File: src/rtl/strip_occupancy_writeback.sv
// Placement writeback stage: commits accepted placements to the per-strip occupancy table,
// serves three bypassed read ports, and runs a table clear sweep. Optional macro: STRIP_STATS_EN.
module strip_occupancy_writeback #(
    parameter int NUM_STRIPS  = 16,
    parameter int STRIP_WIDTH = 128,
    parameter int CNT_W       = 16
) (
    input  logic             clk,
    input  logic             rst,
    input  logic             in_valid,
    input  logic [3:0]       min_occupied_strip_id,
    input  logic [7:0]       min_occupied_strip_width,
    input  logic             strike_flag,
    input  logic [7:0]       new_occupied_strip_width,
    input  logic             clear_req,
    input  logic [3:0]       rd_id_1,
    input  logic [3:0]       rd_id_2,
    input  logic [3:0]       rd_id_3,
    output logic [7:0]       rd_width_1,
    output logic [7:0]       rd_width_2,
    output logic [7:0]       rd_width_3,
    output logic             place_valid,
    output logic             place_strike,
    output logic [3:0]       place_strip_id,
    output logic [7:0]       place_x,
    output logic             busy,
    output logic [CNT_W-1:0] placed_count,
    output logic [CNT_W-1:0] strike_count
);

    typedef enum logic {RUN, CLEAR} state_t;

    localparam logic [4:0] NS        = NUM_STRIPS[4:0];
    localparam logic [8:0] SW        = STRIP_WIDTH[8:0];
    localparam logic [7:0] FULL      = STRIP_WIDTH[7:0];
    localparam logic [3:0] LAST_PTR  = 4'(NUM_STRIPS - 1);

    state_t     state_q, state_d;
    logic [3:0] ptr_q, ptr_d;
    logic       busy_q, busy_d;
    logic       place_valid_q, place_valid_d;
    logic       place_strike_q, place_strike_d;
    logic [3:0] place_strip_id_q, place_strip_id_d;
    logic [7:0] place_x_q, place_x_d;
    logic [7:0] table_q [NUM_STRIPS];
    logic [7:0] table_d [NUM_STRIPS];
    logic       take;
    logic       acc;

    always_comb begin
        take = in_valid && (state_q == RUN) && !clear_req;
        acc  = take && !strike_flag
               && ({1'b0, min_occupied_strip_id} < NS)
               && ({1'b0, new_occupied_strip_width} <= SW)
               && (new_occupied_strip_width >= min_occupied_strip_width);
    end

    always_comb begin
        state_d          = state_q;
        ptr_d            = ptr_q;
        busy_d           = busy_q;
        table_d          = table_q;
        place_valid_d    = take;
        place_strike_d   = place_strike_q;
        place_strip_id_d = place_strip_id_q;
        place_x_d        = place_x_q;
        if (take) begin
            place_strike_d   = ~acc;
            place_strip_id_d = min_occupied_strip_id;
            place_x_d        = min_occupied_strip_width;
        end
        if (acc) begin
            table_d[min_occupied_strip_id] = new_occupied_strip_width;
        end
        case (state_q)
            RUN: begin
                if (clear_req) begin
                    state_d = CLEAR;
                    ptr_d   = '0;
                    busy_d  = 1'b1;
                end
            end
            CLEAR: begin
                table_d[ptr_q] = '0;
                ptr_d          = ptr_q + 4'd1;
                if (ptr_q == LAST_PTR) begin
                    state_d = RUN;
                    busy_d  = 1'b0;
                end
            end
            default: begin
                state_d = RUN;
                busy_d  = 1'b0;
            end
        endcase
    end

    always_ff @(posedge clk or posedge rst) begin
        if (rst) begin
            state_q          <= RUN;
            ptr_q            <= '0;
            busy_q           <= 1'b0;
            place_valid_q    <= 1'b0;
            place_strike_q   <= 1'b0;
            place_strip_id_q <= '0;
            place_x_q        <= '0;
            for (int i = 0; i < NUM_STRIPS; i++) begin
                table_q[i] <= '0;
            end
        end else begin
            state_q          <= state_d;
            ptr_q            <= ptr_d;
            busy_q           <= busy_d;
            place_valid_q    <= place_valid_d;
            place_strike_q   <= place_strike_d;
            place_strip_id_q <= place_strip_id_d;
            place_x_q        <= place_x_d;
            table_q          <= table_d;
        end
    end

    // Out-of-range ids read as full; an accepting write to the same id is forwarded.
    function automatic logic [7:0] read_entry(input logic [3:0] rid, input logic [7:0] entry);
        if ({1'b0, rid} >= NS) begin
            return FULL;
        end else if (acc && (rid == min_occupied_strip_id)) begin
            return new_occupied_strip_width;
        end else begin
            return entry;
        end
    endfunction

    assign rd_width_1     = read_entry(rd_id_1, table_q[rd_id_1]);
    assign rd_width_2     = read_entry(rd_id_2, table_q[rd_id_2]);
    assign rd_width_3     = read_entry(rd_id_3, table_q[rd_id_3]);
    assign place_valid    = place_valid_q;
    assign place_strike   = place_strike_q;
    assign place_strip_id = place_strip_id_q;
    assign place_x        = place_x_q;
    assign busy           = busy_q;

`ifdef STRIP_STATS_EN
    logic [CNT_W-1:0] placed_count_q, placed_count_d;
    logic [CNT_W-1:0] strike_count_q, strike_count_d;

    always_comb begin
        placed_count_d = placed_count_q;
        strike_count_d = strike_count_q;
        if (acc && (placed_count_q != '1)) begin
            placed_count_d = placed_count_q + CNT_W'(1);
        end
        if (take && !acc && (strike_count_q != '1)) begin
            strike_count_d = strike_count_q + CNT_W'(1);
        end
    end

    always_ff @(posedge clk or posedge rst) begin
        if (rst) begin
            placed_count_q <= '0;
            strike_count_q <= '0;
        end else begin
            placed_count_q <= placed_count_d;
            strike_count_q <= strike_count_d;
        end
    end

    assign placed_count = placed_count_q;
    assign strike_count = strike_count_q;
`else
    assign placed_count = '0;
    assign strike_count = '0;
`endif

endmodule

File: config.mk
export PLATFORM = asap7
export DESIGN_NAME = strip_occupancy_writeback
export DESIGN_NICKNAME = d
export VERILOG_FILES = /design/src/rtl/strip_occupancy_writeback.sv
export SDC_FILE = /design/constraint.sdc
export NUM_CORES = 1
export LEC_CHECK = 0
export BUFFER_PORTS_ARGS = -buffer_cell BUFx4_ASAP7_75t_R
export CORE_MARGIN = 1
export CORE_UTILIZATION = 50
export CORNER = BC
export DETAILED_ROUTE_END_ITERATION = 16
export MAX_ROUTING_LAYER = M5
export PLACE_DENSITY_LB_ADDON = 0.15
export SKIP_LAST_GASP = 1
export SLEW_MARGIN = 20
export SYNTH_ARGS = -nofsm -noshare
export SYNTH_HDL_FRONTEND = slang
export SYNTH_SLANG_ARGS = --single-unit
File: constraint.sdc
# times in ps, capacitances in fF
create_clock -name clk -period 310 [get_ports clk]
set_input_delay 31 -clock clk [delete_from_list [all_inputs] [get_ports clk]]
set_output_delay 31 -clock clk [all_outputs]
set_load 10 [all_outputs]
# Yosys cells after proc, flatten, opt, wreduce, memory -nomap -nowiden
# Cells that the tools add are included.
[classes]
addsub = 1
multipliers = 0
n_div = 0
order_cmp = 9
n_eq_ne = 6
shift = 0
muxes = 27
n_bitwise = 9
reduce_logical = 13
[ops]
columns = ["cell", "count"]
rows = [
  ["128-bit 2-to-1 mux", 2],
  ["128-bit AND", 1],
  ["128-bit bitwise mux", 1],
  ["128-bit inverter", 1],
  ["8-bit binary-select mux with 4-bit select", 3],
  ["8-bit 2-to-1 mux", 11],
  ["8-bit demux with 4-bit select", 2],
  ["5-bit >= comparator (second input constant)", 5],
  ["4-bit inverter with 5-bit output", 5],
  ["4-bit equality test", 3],
  ["1-bit logical AND", 10],
  ["5-bit by 1-bit < comparator with 1-bit output (second input constant)", 2],
  ["8-bit >= comparator", 1],
  ["8-bit less-or-equal comparator (second input constant)", 1],
  ["4-bit case mux with 2 select lines", 1],
  ["4-bit by 1-bit adder with 4-bit output (second input constant)", 1],
  ["4-bit equality test (second input constant)", 1],
  ["1-bit 2-to-1 mux", 4],
  ["4-bit 2-to-1 mux", 1],
  ["1-bit case mux with 2 select lines", 2],
  ["1-bit zero test", 2],
  ["2-bit by 1-bit inequality test with 1-bit output (second input constant)", 1],
  ["2-bit inequality test (second input constant)", 1],
  ["1-bit inverter", 2],
  ["2-bit AND reduction", 1],
]
[word_totals]
reg_bits = 148
latchBits = 0
ram_bits = 0
rom_bits = 0
in_bits = 37
output_inout_bits = 71
elab_cells = 88
memories = 0

# Depth between registers and ports, before layout
# Gate-level depths: netlist (run 1).
[logic_depth]
word_depth = 9
depth_mapped = 9
ltp_nobuf = 7

# Worst setup path after synthesis (run 1)
# Ideal clock, no wire load.
[synth_path]
path_type = "input to output"
start = "in min_occupied_strip_width[7]"
end = "out rd_width_1[0]"
arrival_ps = 207.8
slack_ps = 71.2
stages = 8
n_path_buf = 2
cell_sequence = "XNOR2x1 > OA211x2 > OA211x2 > AO221x2 > BUFx6f > BUFx4f > AO21x1 > OA21x2"
[synth_via]
elab_chain_len = 4
[synth_rtl]
columns = ["item", "line_no", "source"]
rows = [
  ["from (decl)", "12", "input logic [7:0] min_occupied_strip_width,"],
  ["8-bit >= comparator", "55", "&& (new_occupied_strip_width >= min_occupied_strip_width);"],
  ["1-bit logical AND", "55", ""],
  ["1-bit logical AND", "126", "end else if (acc && (rid == min_occupied_strip_id)) begin"],
  ["8-bit 2-to-1 mux", "126", ""],
  ["to (decl)", "19", "output logic [7:0] rd_width_1,"],
]
# No other way between the ends.

# Worst setup path in the final report (run 1)
[layout_path]
start = "in min_occupied_strip_width[6]"
end = "out rd_width_2[4]"
[layout_via]
elab_chain_len = 4
[layout_rtl]
columns = ["item", "line_no", "source"]
rows = [
  ["8-bit >= comparator", "55", ""],
  ["1-bit logical AND", "55", ""],
  ["1-bit logical AND", "126", ""],
  ["8-bit 2-to-1 mux", "126", ""],
  ["to (decl)", "20", "output logic [7:0] rd_width_2,"],
]
# No other way between the ends.

==> results of run 1 <==
[timing repair]
action / 4_1_cts / 5_1_grt
hold endpoints to repair: 39 / 8
hold buffers: 12 / 7
setup buffers: 5 / 5
endpoints found under the setup margin: 24 / 24
gates resized for setup: 22 / 15
cloned: 3 / 0
pin swaps: 8 / 7
[per-stage QoR]
stage / TNS (ps) / utilization (%)
floorplan: 0 / -
finish: 0 / 55.62
global route: -44.12 / 55.62
global placement: 0 / 53.34
detailed placement: 0 / 53.34
CTS: -3.325 / 55.30
[worst reg2reg max path: stages (launching register included)]
cell and delay [ps]:
DFFASRHQNx1 45, INVx2 8, OR3x2 29, BUFx3 20
NOR3x1 22, BUFx6f 37, AND5x1 104, OA21x2 18
[worst max-delay path by stage]
stage | startpoint | endpoint | slack, ps | cells after the start
2_1_floorplan | rst | busy$_DFFE_PP0P_ | 2 | 1
3_3_place_gp | min_occupied_strip_width[7] | rd_width_3[3] | 15 | 9
3_5_place_dp | min_occupied_strip_width[7] | rd_width_3[3] | 12 | 9
4_1_cts | state_q$_DFF_PP0_ | rd_width_1[1] | -1 | 8
5_1_grt | state_q$_DFF_PP0_ | rd_width_1[1] | -6 | 8
6_report | min_occupied_strip_width[6] | rd_width_2[4] | 6 | 10
[state kept, by name, summed over array words and instances (netlist names)]
signal,count
place_valid,1
place_strip_id,4
table_q,128
place_strike,1
ptr_q,4
state_q,1
place_x,8
busy,1
[synthesized netlist by cell type (2+ instances only)]
library cell,count
OAI21x1,2
BUFx6f,13
BUFx12f,3
OR2x2,16
NAND2x1,179
AO22x1,3
INVx1,174
AND3x1,24
BUFx3,3
OR3x1,96
MAJx2,2
AO21x1,98
OA211x2,171
NAND2x2,3
OA21x2,318
XNOR2x1,2
XNOR2x2,13
AND2x2,8
DFFASRHQNx1,148
NOR2x1,27
AND5x1,131
BUFx2,183
OR4x1,9
[cells by family (layout without fill, tap and decap cells)]
kind of cell	Yosys count	count (layout)	share of synthesized area [%]
buffers and inverters	377	371	12.45
other	2	180	0.04535
DFF	148	148	29.08
xor gates and xnor gates	15	15	1.262
and+or+nand+nor	497	500	24.75
adders and majority gates	2	2	0.1360
AOI/OAI and AO/OA	596	596	32.27
[cell type report]
cell class / count / share of cell area (%)
Clock inverter: 11 / 0.4540
Inverter: 174 / 3.611
Tap cell: 144 / 1.981
Timing Repair Buffer: 166 / 8.303
Tie cell: 180 / 3.715
Sequential cell: 148 / 26.47
Multi-Input combinational cell: 1113 / 53.68
Clock buffer: 20 / 1.789
[per-layer routing]
layer	routed length [um]	up-vias	track usage, %
M7	0	-	-
M6	0	0	-
M5	171	0	3.645
M4	883	176	5.916
M2	2119	9446	36.73
M1	-	6009	-
M3	2788	1628	28.85
[where the power goes]
| group | internal [W] | switching, W |
|---|---|---|
| registers | 0.000516 | 0.0000468 |
| clock network | 0.000363 | 0.000314 |
| logic | 0.000368 | 0.000652 |
| total | 0.00125 | 0.00101 |
==> reports/metrics.yaml, run 1 <==
hold_violations: 0
n_antenna_cell: 0
run_status: "finished clean"
multi_input_area_sq_um: 113.8
crit_fanout: 10
holdCritStartpoint: "min_occupied_strip_width[0]"
max_freq_ghz: 3.293
slew_headroom_pct: 41.61
p_per_area_mw_per_mm2: 10660
drive_above_1_share_pct: 40.73
grt_pass1_vias: 14273
clk_pin_slew_ps: 12
ys_types: 34
die_y_um: 21.64
ys_warn_count: 1
grt_start_max_net_pins: 116
whs_ps: 7.548
critPathKind: "input pin to output port"
fin_crit_sh_pct: 97.97
post-place-cells: 1893
fin_cells: 1956
synth.top_cells.by_area: "DFFASRHQNx1, OA21x2, OA211x2"
synth_top_area_share_pct: 29.08
numCtsBuffers: 17
worstPathCellList: "BUFx2, BUFx4, XNOR2x1, OA211x2, OA211x2, AO221x2, BUFx6f, NAND2x2, OA21x2, BUFx4"
grt_pass1_wl_um: 8615
ant_nets: 0
dpl_cell_area_sq_um: 203.2
finalInstanceArea_sq_um: 211.9
syn_inst: 1637
post-dp-hpwl_um: 4096
rsz0062_at_grt: "true"
cts_root_buf: "BUFx4"
clkSinkCount: 148
drv_cap: 0
core_sq_um: 381.1
totalWireLength_um: 5963
layout_setup_ws_ps: 6.296
seq_area_frac_synth_pct: 29.08
preCtsSetupSlack_ps: 12.25
cts_tree: "done"
syn2layout_area_growth_pct: 9.871
final_cell_mix: "OA21x2, NAND2x1, INVx1, OA211x2"
synth_seq_cells: 148
slew_viol_final: 0
hold_end: "place_x[0]$_DFFE_PP0P_"
critical-path-max-stage-delay_ps: 42
die_w_um: 21.64
p_leak_nw: 131.3
drt_iter0_drc: 543
critPathRequiredTime_ps: 279
synthArstFlopShare_pct: 100.0
hold_path_class: "input pin to flip-flop"
clock_path_buffers: 2
syn_area_sq_um: 192.9
drc: 0
regToRegSetupSlack_ps: 14
h-tree-depth: 4
clock_skew_ps: 4.076
num_vias: 17259
groute.usage.overall_pct: 19.89
reg2reg_depth: 7
final-seq-area_sq_um: 56.10
setup_viol: 0
period_minus_slack_ps: 303.7
arrival_ps: 273
fin_total_pwr_w: 0.002259
syn_area_per_cell_sq_um: 0.1178
io_buffers: 75
gp_congestion: 0.7221
drt_first_pass_iters: 4
final_common_cell: "OA21x2"
insertion_delay_ps: 66
ys.flop_type: "DFFASRHQNx1"
n_fill_cell: 2208
die-area_sq_um: 468.4
row_count: 72
whs_path_depth: 4
path_buf_inv: 4
wl_per_cell_um: 3.049
ioPinCount: 108
r2r_end: "table_q[94]$_DFF_PP0_"
crit-reg2reg-launch: "state_q$_DFF_PP0_"
crit_path_top_delay_cell: "AO221x2"
yosys.area.top_type: "DFFASRHQNx1"
peakVddDrop_v: 0.004062
routed_via_density: 8.824
nNetsFinal: 1837
grt_overflow_total: 0
cp-end-kind: "output port"
cp_top_family: "compound AO/OA/AOI/OAI gates"
tightestPinTransition_ps: 186.8
critPathLaunchType: "input pin"
start_util_pct: 50.62
(Power assumes the default switching activity.)
==> run 2, diff against run 1 <==
--- a/config.mk
+++ b/config.mk
@@ -5,6 +5,7 @@
 export SDC_FILE = /design/constraint.sdc
 export NUM_CORES = 1
 export LEC_CHECK = 0
+export ABC_AREA = 1
 export BUFFER_PORTS_ARGS = -buffer_cell BUFx4_ASAP7_75t_R
 export CORE_MARGIN = 1
 export CORE_UTILIZATION = 50
==> reports/metrics.yaml, run 2 <==
arrival_ps: 296  # was 273 ps
ys.flop_type: "DFFASRHQNx1"  # unchanged
final_common_cell: "AO21x1"  # was OA21x2
cp-end-kind: "output port"  # unchanged
final_cell_mix: "AO21x1, INVx1, AOI21x1, NAND2x1, OAI21x1"  # was OA21x2, NAND2x1, INVx1, OA211x2
syn_inst: 1812  # was 1637
yosysMostFrequentCell: "AO21x1"  # was OA21x2
hold_path_class: "input pin to flip-flop"  # unchanged
drv_cap: 0  # unchanged
slew_viol_final: 0  # unchanged
insertion_delay_ps: 68  # was 66 ps
peakVddDrop_v: 0.004013  # was 0.004062 V
synthArstFlopShare_pct: 100.0  # unchanged
crit_fanout: 8  # was 10
core_sq_um: 425.5  # was 381.1 sq um
slew_headroom_pct: 41.05  # was 41.61%
grt_start_max_net_pins: 120  # was 116
critPathKind: "flip-flop to output port"  # was input pin to output port
ioPinCount: 108  # unchanged
wl_per_cell_um: 2.907  # was 3.049 um
synth_top_area_share_pct: 25.97  # was 29.08%
totalWireLength_um: 6274  # was 5963 um
violations: "setup timing"
numCtsBuffers: 17  # unchanged
drc: 0  # unchanged
drt_iter0_drc: 378  # was 543
syn_area_sq_um: 216.0  # was 192.9 sq um
gp_congestion: 0.7056  # was 0.7221
ant_nets: 0  # unchanged
syn2layout_area_growth_pct: 9.685  # was 9.871%
n_antenna_cell: 0  # unchanged
clock_skew_ps: 5.423  # was 4.076 ps
fin_crit_sh_pct: 105.3  # was 97.97%
grt_overflow_total: 0  # unchanged
nNetsFinal: 2030  # was 1837
clk_pin_slew_ps: 13  # was 12 ps
rsz0062_at_grt: "true"  # unchanged
p_leak_nw: 133.3  # was 131.3 nW
whs_ps: 7.236  # was 7.548 ps
ys_types: 30  # was 34
tns_ps: -258.3  # was 0 ps
synth_seq_cells: 148  # unchanged
preCtsSetupSlack_ps: 22.25  # was 12.25 ps
post-dp-hpwl_um: 4427  # was 4096 um
syn_area_per_cell_sq_um: 0.1192  # was 0.1178 sq um
critPathLaunchType: "flip-flop"  # was input pin
synth.top_cells.by_area: "DFFASRHQNx1, AO21x1, NAND3x1"  # was DFFASRHQNx1, OA21x2, OA211x2
wl_m4_um: 792  # was 883 um
utilization_pct: 55.69  # was 55.62%
clock_path_buffers: 2  # unchanged
grt_pass1_wl_um: 9109  # was 8615 um
wl_m3_um: 2955  # was 2788 um
post-place-cells: 2079  # was 1893
cts_tree: "done"  # unchanged
critPathRequiredTime_ps: 279  # about the same
clkSinkCount: 148  # unchanged
h-tree-depth: 4  # unchanged
die-area_sq_um: 519.2  # was 468.4 sq um
ys_warn_count: 1  # unchanged
setup_viol: 24  # was 0
wl_m2_um: 2374  # was 2119 um
layout_setup_ws_ps: -16.57  # was 6.296 ps
yosys.area.top_type: "DFFASRHQNx1"  # unchanged
routed_via_density: 8.009  # was 8.824
p_per_area_mw_per_mm2: 10130  # was 10660 mW/mm^2
die_y_um: 22.79  # was 21.64 um
synthTopCellsByCount: "AO21x1, INVx1, NAND2x1"  # was OA21x2, BUFx2, NAND2x1
max_freq_ghz: 3.062  # was 3.293 GHz
drive_above_1_share_pct: 21.29  # was 40.73%
die_w_um: 22.79  # was 21.64 um
fin_cells: 2158  # was 1956
io_buffers: 75  # unchanged
tightestPinTransition_ps: 188.6  # was 186.8 ps
num_vias: 17284  # was 17259
row_count: 76  # was 72
cts_root_buf: "BUFx4"  # unchanged
top_register: "table_q"  # unchanged
start_util_pct: 50.77  # was 50.62%
drt_first_pass_iters: 4  # unchanged
period_minus_slack_ps: 326.6  # was 303.7 ps
largest_register_ffs: 128  # unchanged
groute.usage.overall_pct: 19.11  # was 19.89%
seq_area_frac_synth_pct: 25.97  # was 29.08%
run_status: "complete, but fails checks"  # was finished clean
hold_violations: 0  # unchanged
grt_pass1_vias: 14720  # was 14273
[run 2: cell types whose count changed in the layout (fill, tap and decap cells not counted), sizes merged, moves of 26 or more]
cell | before | now
OR3 | 97 | 1
OAI21 | 2 | 159
INV | 185 | 211
NAND3 | 0 | 146
OA211 | 171 | 1
AND5 | 133 | 0
OA21 | 318 | 94
AO21 | 98 | 299
AOI21 | 0 | 176
AND2 | 8 | 80
[run 2: area by class of cell]
class,count,area [sq um]
multi-input combinational,1265,135.5
tap,152,4.432
fill,2354,188.5
tie,180,7.873
inverter,199,8.879
clock inverter,14,1.648
timing repair buffer,182,18.97
clock buffer,18,3.543
sequential,148,56.10
[run 2: timing repair]
action,4_1_cts,5_1_grt
pin swaps,30,34
endpoints found under the hold margin,49,0
setup buffers,7,4
endpoints found under the setup margin,24,24
gates cloned,1,0
hold buffers,35,0
gates resized for setup,57,7
[run 2: cell families after synthesis]
group           after synthesis  share of synthesized area (%)
compound gates              742                          35.56
xor+xnor                     20                          1.485
buf+inv                     397                          11.51
flops                       148                          25.97
other cells                   2                        0.04049
simple gates                503                          25.44
[run 2: worst max-delay path, cell delays in order (launching register included)]
cell	delay, ps
DFFASRHQNx1	49
INVx3	11
NOR2x2	8
AND2x4	17
INVx6	6
NOR2x2	7
NAND2x2	9
AOI21x1	18
BUFx10	26
NAND2x2	22
NAND2x1	11
NAND2x1	16
BUFx6f	20
[run 2: worst paths after layout]
| path | from | depth (start not counted) | endpoint | slack, ps |
|---|---|---|---|---|
| hold / removal | clear_req | 4 | busy$_DFFE_PP0P_ | 7 |
| setup reg to reg | state_q$_DFF_PP0_ | 14 | table_q[61]$_DFF_PP0_ | 10 |
| hold reg to reg | busy$_DFFE_PP0P_ | 2 | busy$_DFFE_PP0P_ | 48 |
| setup / recovery | state_q$_DFF_PP0_ | 12 | rd_width_2[7] | -17 |
| min in group asynchronous | rst | 4 | place_x[5]$_DFFE_PP0P_ | 8 |
| max in group asynchronous | rst | 5 | table_q[54]$_DFF_PP0_ | 211 |
[run 2: through the flow]
step                area [sq um]  total power (W)
finish                     237.0         0.002402
global route               237.0         0.002462
CTS                        236.3         0.002389
detailed placement         226.4         0.001677
global placement           226.4         0.001673
floorplan                  223.8         0.001483
[run 2: routing by layer]
layer / part of all wire [%] / track usage, %
M5: 2.4 / 3.088
M3: 47 / 28.22
M6: 0 / -
M4: 13 / 4.364
M7: 0 / -
M2: 38 / 36.24
[run 2: where the power goes]
part,switching (W),internal (W),leakage (nW)
clock,0.000334,0.000350,4.28
sequential,0.0000480,0.000516,15.0
combinational,0.000769,0.000383,114
==> run 3, diff against run 2 <==
--- a/config.mk
+++ b/config.mk
@@ -6,11 +6,11 @@
 export NUM_CORES = 1
 export LEC_CHECK = 0
 export ABC_AREA = 1
-export BUFFER_PORTS_ARGS = -buffer_cell BUFx4_ASAP7_75t_R
 export CORE_MARGIN = 1
 export CORE_UTILIZATION = 50
 export CORNER = BC
 export DETAILED_ROUTE_END_ITERATION = 16
+export DONT_BUFFER_PORTS = 1
 export MAX_ROUTING_LAYER = M5
 export PLACE_DENSITY_LB_ADDON = 0.15
 export SKIP_LAST_GASP = 1
==> constraint.sdc (replaced) <==
# times in ps, capacitances in fF
create_clock -name clk -period 330 [get_ports clk]
set_input_delay 33 -clock clk [delete_from_list [all_inputs] [get_ports clk]]
set_output_delay 33 -clock clk [all_outputs]
set_load 10 [all_outputs]
==> reports/metrics.yaml, run 3 (synthesized netlist as in run 2, its figures left out) <==
run_status: "finished clean"  # was complete, but fails checks
worstPathCellList: "INVx3, NOR2x2, AND2x4, INVx5, NOR2x2, NAND2x2, AOI21x1, BUFx6f, NAND2x2, NAND2x1, NAND2x1, BUFx6f"  # was INVx3, NOR2x2, AND2x4, INVx6, NOR2x2, NAND2x2, AOI21x1, BUFx10, NAND2x2, NAND2x1, NAND2x1, BUFx6f
io_buffers: 0  # was 75
utilization_pct: 54.59  # was 55.69%
critPathKind: "flip-flop to output port"  # unchanged
clk_pin_slew_ps: 14  # was 13 ps
arrival_ps: 291  # was 296 ps
wl_per_cell_um: 3.105  # was 2.907 um
slew_headroom_pct: 47.25  # was 41.05%
syn2layout_area_growth_pct: 7.518  # was 9.685%
top_layer_used: "M5"  # unchanged
crit_path_top_delay_cell: "DFFASRHQNx1"  # unchanged
max_freq_ghz: 3.087
whs_path_depth: 5  # was 4
cp-end-kind: "output port"  # unchanged
final_common_cell: "AO21x1"  # unchanged
n_antenna_cell: 0  # unchanged
drv_cap: 0  # unchanged
num_vias: 17264  # was 17284
hold_end: "table_q[31]$_DFF_PP0_"  # was busy$_DFFE_PP0P_
p_leak_nw: 128.7  # was 133.3 nW
row_count: 76  # unchanged
drive_above_1_share_pct: 19.18  # was 21.29%
hold_path_class: "input pin to flip-flop"  # unchanged
fin_cells: 2107  # was 2158
start_util_pct: 50.77  # unchanged
rsz0062_at_grt: "true"  # unchanged
gp_congestion: 0.6850  # was 0.7056
ioPinCount: 108  # unchanged
peakVddDrop_v: 0.003668  # was 0.004013 V
reg2reg_depth: 12  # was 14
drt_first_pass_iters: 4  # unchanged
wl_m2_um: 2321  # was 2374 um
drt_iter0_drc: 392  # was 378
whs_ps: 6.982  # was 7.236 ps
holdCritStartpoint: "min_occupied_strip_id[2]"  # was clear_req
path_buf_inv: 4  # unchanged
critPathLaunchType: "flip-flop"  # unchanged
largest_register_ffs: 128  # unchanged
period_minus_slack_ps: 324.0
grt_overflow_total: 0  # unchanged
setup_viol: 0  # was 24
die_w_um: 22.79  # unchanged
routed_via_density: 8.194  # was 8.009
crit-reg2reg-launch: "state_q$_DFF_PP0_"  # unchanged
preCtsSetupSlack_ps: 32.56  # was 22.25 ps
tightestPinTransition_ps: 168.8  # was 188.6 ps
critPathRequiredTime_ps: 297  # was 279 ps
cp_top_family: "simple AND/OR/NAND/NOR gates"  # unchanged
insertion_delay_ps: 74  # was 68 ps
crit_fanout: 8  # unchanged
nNetsFinal: 1979  # was 2030
fin_crit_sh_pct: 98.17
grt_pass1_wl_um: 9317  # was 9109 um
regToRegSetupSlack_ps: 51  # was 10 ps
drc: 0  # unchanged
n_fill_cell: 2353  # was 2354
top_register: "table_q"  # unchanged
wl_m3_um: 3047  # was 2955 um
totalWireLength_um: 6543  # was 6274 um
slew_viol_final: 0  # unchanged
grt_pass1_vias: 14692  # was 14720
numCtsBuffers: 17  # unchanged
r2r_end: "table_q[60]$_DFF_PP0_"  # was table_q[61]$_DFF_PP0_
fin_total_pwr_w: 0.002206  # was 0.002402 W
hold_violations: 0  # unchanged
grt_start_max_net_pins: 74  # was 120
cts_tree: "done"  # unchanged
post-place-cells: 1995  # was 2079
die_y_um: 22.79  # unchanged
wl_m4_um: 1016  # was 792 um
p_per_area_mw_per_mm2: 9497  # was 10130 mW/mm^2
h-tree-depth: 4  # unchanged
cts_root_buf: "BUFx4"  # unchanged
die-area_sq_um: 519.2  # unchanged
clock_skew_ps: 10.75  # was 5.423 ps
layout_setup_ws_ps: 6.048  # was -16.57 ps
post-dp-hpwl_um: 4189  # was 4427 um
core_sq_um: 425.5  # unchanged
groute.usage.overall_pct: 19.82  # was 19.11%
crit_cells: 12  # unchanged
clock_path_buffers: 2  # unchanged
ant_nets: 0  # unchanged
clkSinkCount: 148  # unchanged
critical-path-max-stage-delay_ps: 49  # about the same
final_cell_mix: "AO21x1, INVx1, NAND2x1, AOI21x1, OAI21x1"  # was AO21x1, INVx1, AOI21x1, NAND2x1, OAI21x1
-- run 3: final cells by class --
cell class                 count  area [sq um]  share of cell area (%)
multi-input combinational   1265         135.7                   58.44
inverter                     199         8.850                   3.810
clock buffer                  19         3.835                   1.651
timing repair buffer         131         13.09                   5.636
tap                          152         4.432                   1.908
sequential                   148         56.10                   24.15
clock inverter                13         2.362                   1.017
tie                          180         7.873                   3.389
-- run 3: worst reg2reg max path: cells and delay by family, from the launching register on --
family | cells | stage delay, ps
DFF | 1 | 49
AOI/OAI and AO/OA | 3 | 90
and+or+nand+nor | 4 | 45
buffers and inverters | 5 | 75
-- run 3: through the flow --
step	cell area [sq um]	TNS, ps
floorplan	223.8	0
global placement	218.8	0
detailed placement	218.8	0
CTS	230.4	0
global route	232.3	-234.5
finish	232.3	0
-- run 3: layer usage --
layer | up-vias | track usage, %
M3 | 1477 | 29.35
M6 | 0 | -
M2 | 9568 | 36.15
M4 | 137 | 6.236
M7 | - | -
M1 | 6082 | -
M5 | 0 | 2.939
-- run 3: power by group --
group | total [W] | switching, W | internal (W)
sequential | 0.000530 | 0.0000457 | 0.000485
clock | 0.000693 | 0.000332 | 0.000361
combinational | 0.000983 | 0.000672 | 0.000311
total | 0.00221 | 0.00105 | 0.00116
-- run 3: worst max-delay path by stage --
stage | startpoint | endpoint | slack, ps
after floorplan | rst | busy$_DFFE_PP0P_ | 20
after global placement | state_q$_DFF_PP0_ | rd_width_1[7] | 34
after detailed placement | state_q$_DFF_PP0_ | rd_width_1[7] | 33
after CTS | state_q$_DFF_PP0_ | rd_width_1[7] | 2
after global routing | state_q$_DFF_PP0_ | rd_width_1[1] | -12
final | state_q$_DFF_PP0_ | rd_width_2[0] | 6
-- run 3: what timing repair did --
item,4_1_cts,5_1_grt
endpoints found under the hold margin,191,17
hold buffers,55,13
setup endpoints to repair,24,24
gates cloned,1,0
gates resized for setup,12,5
setup buffers,6,5
pin swaps,3,12
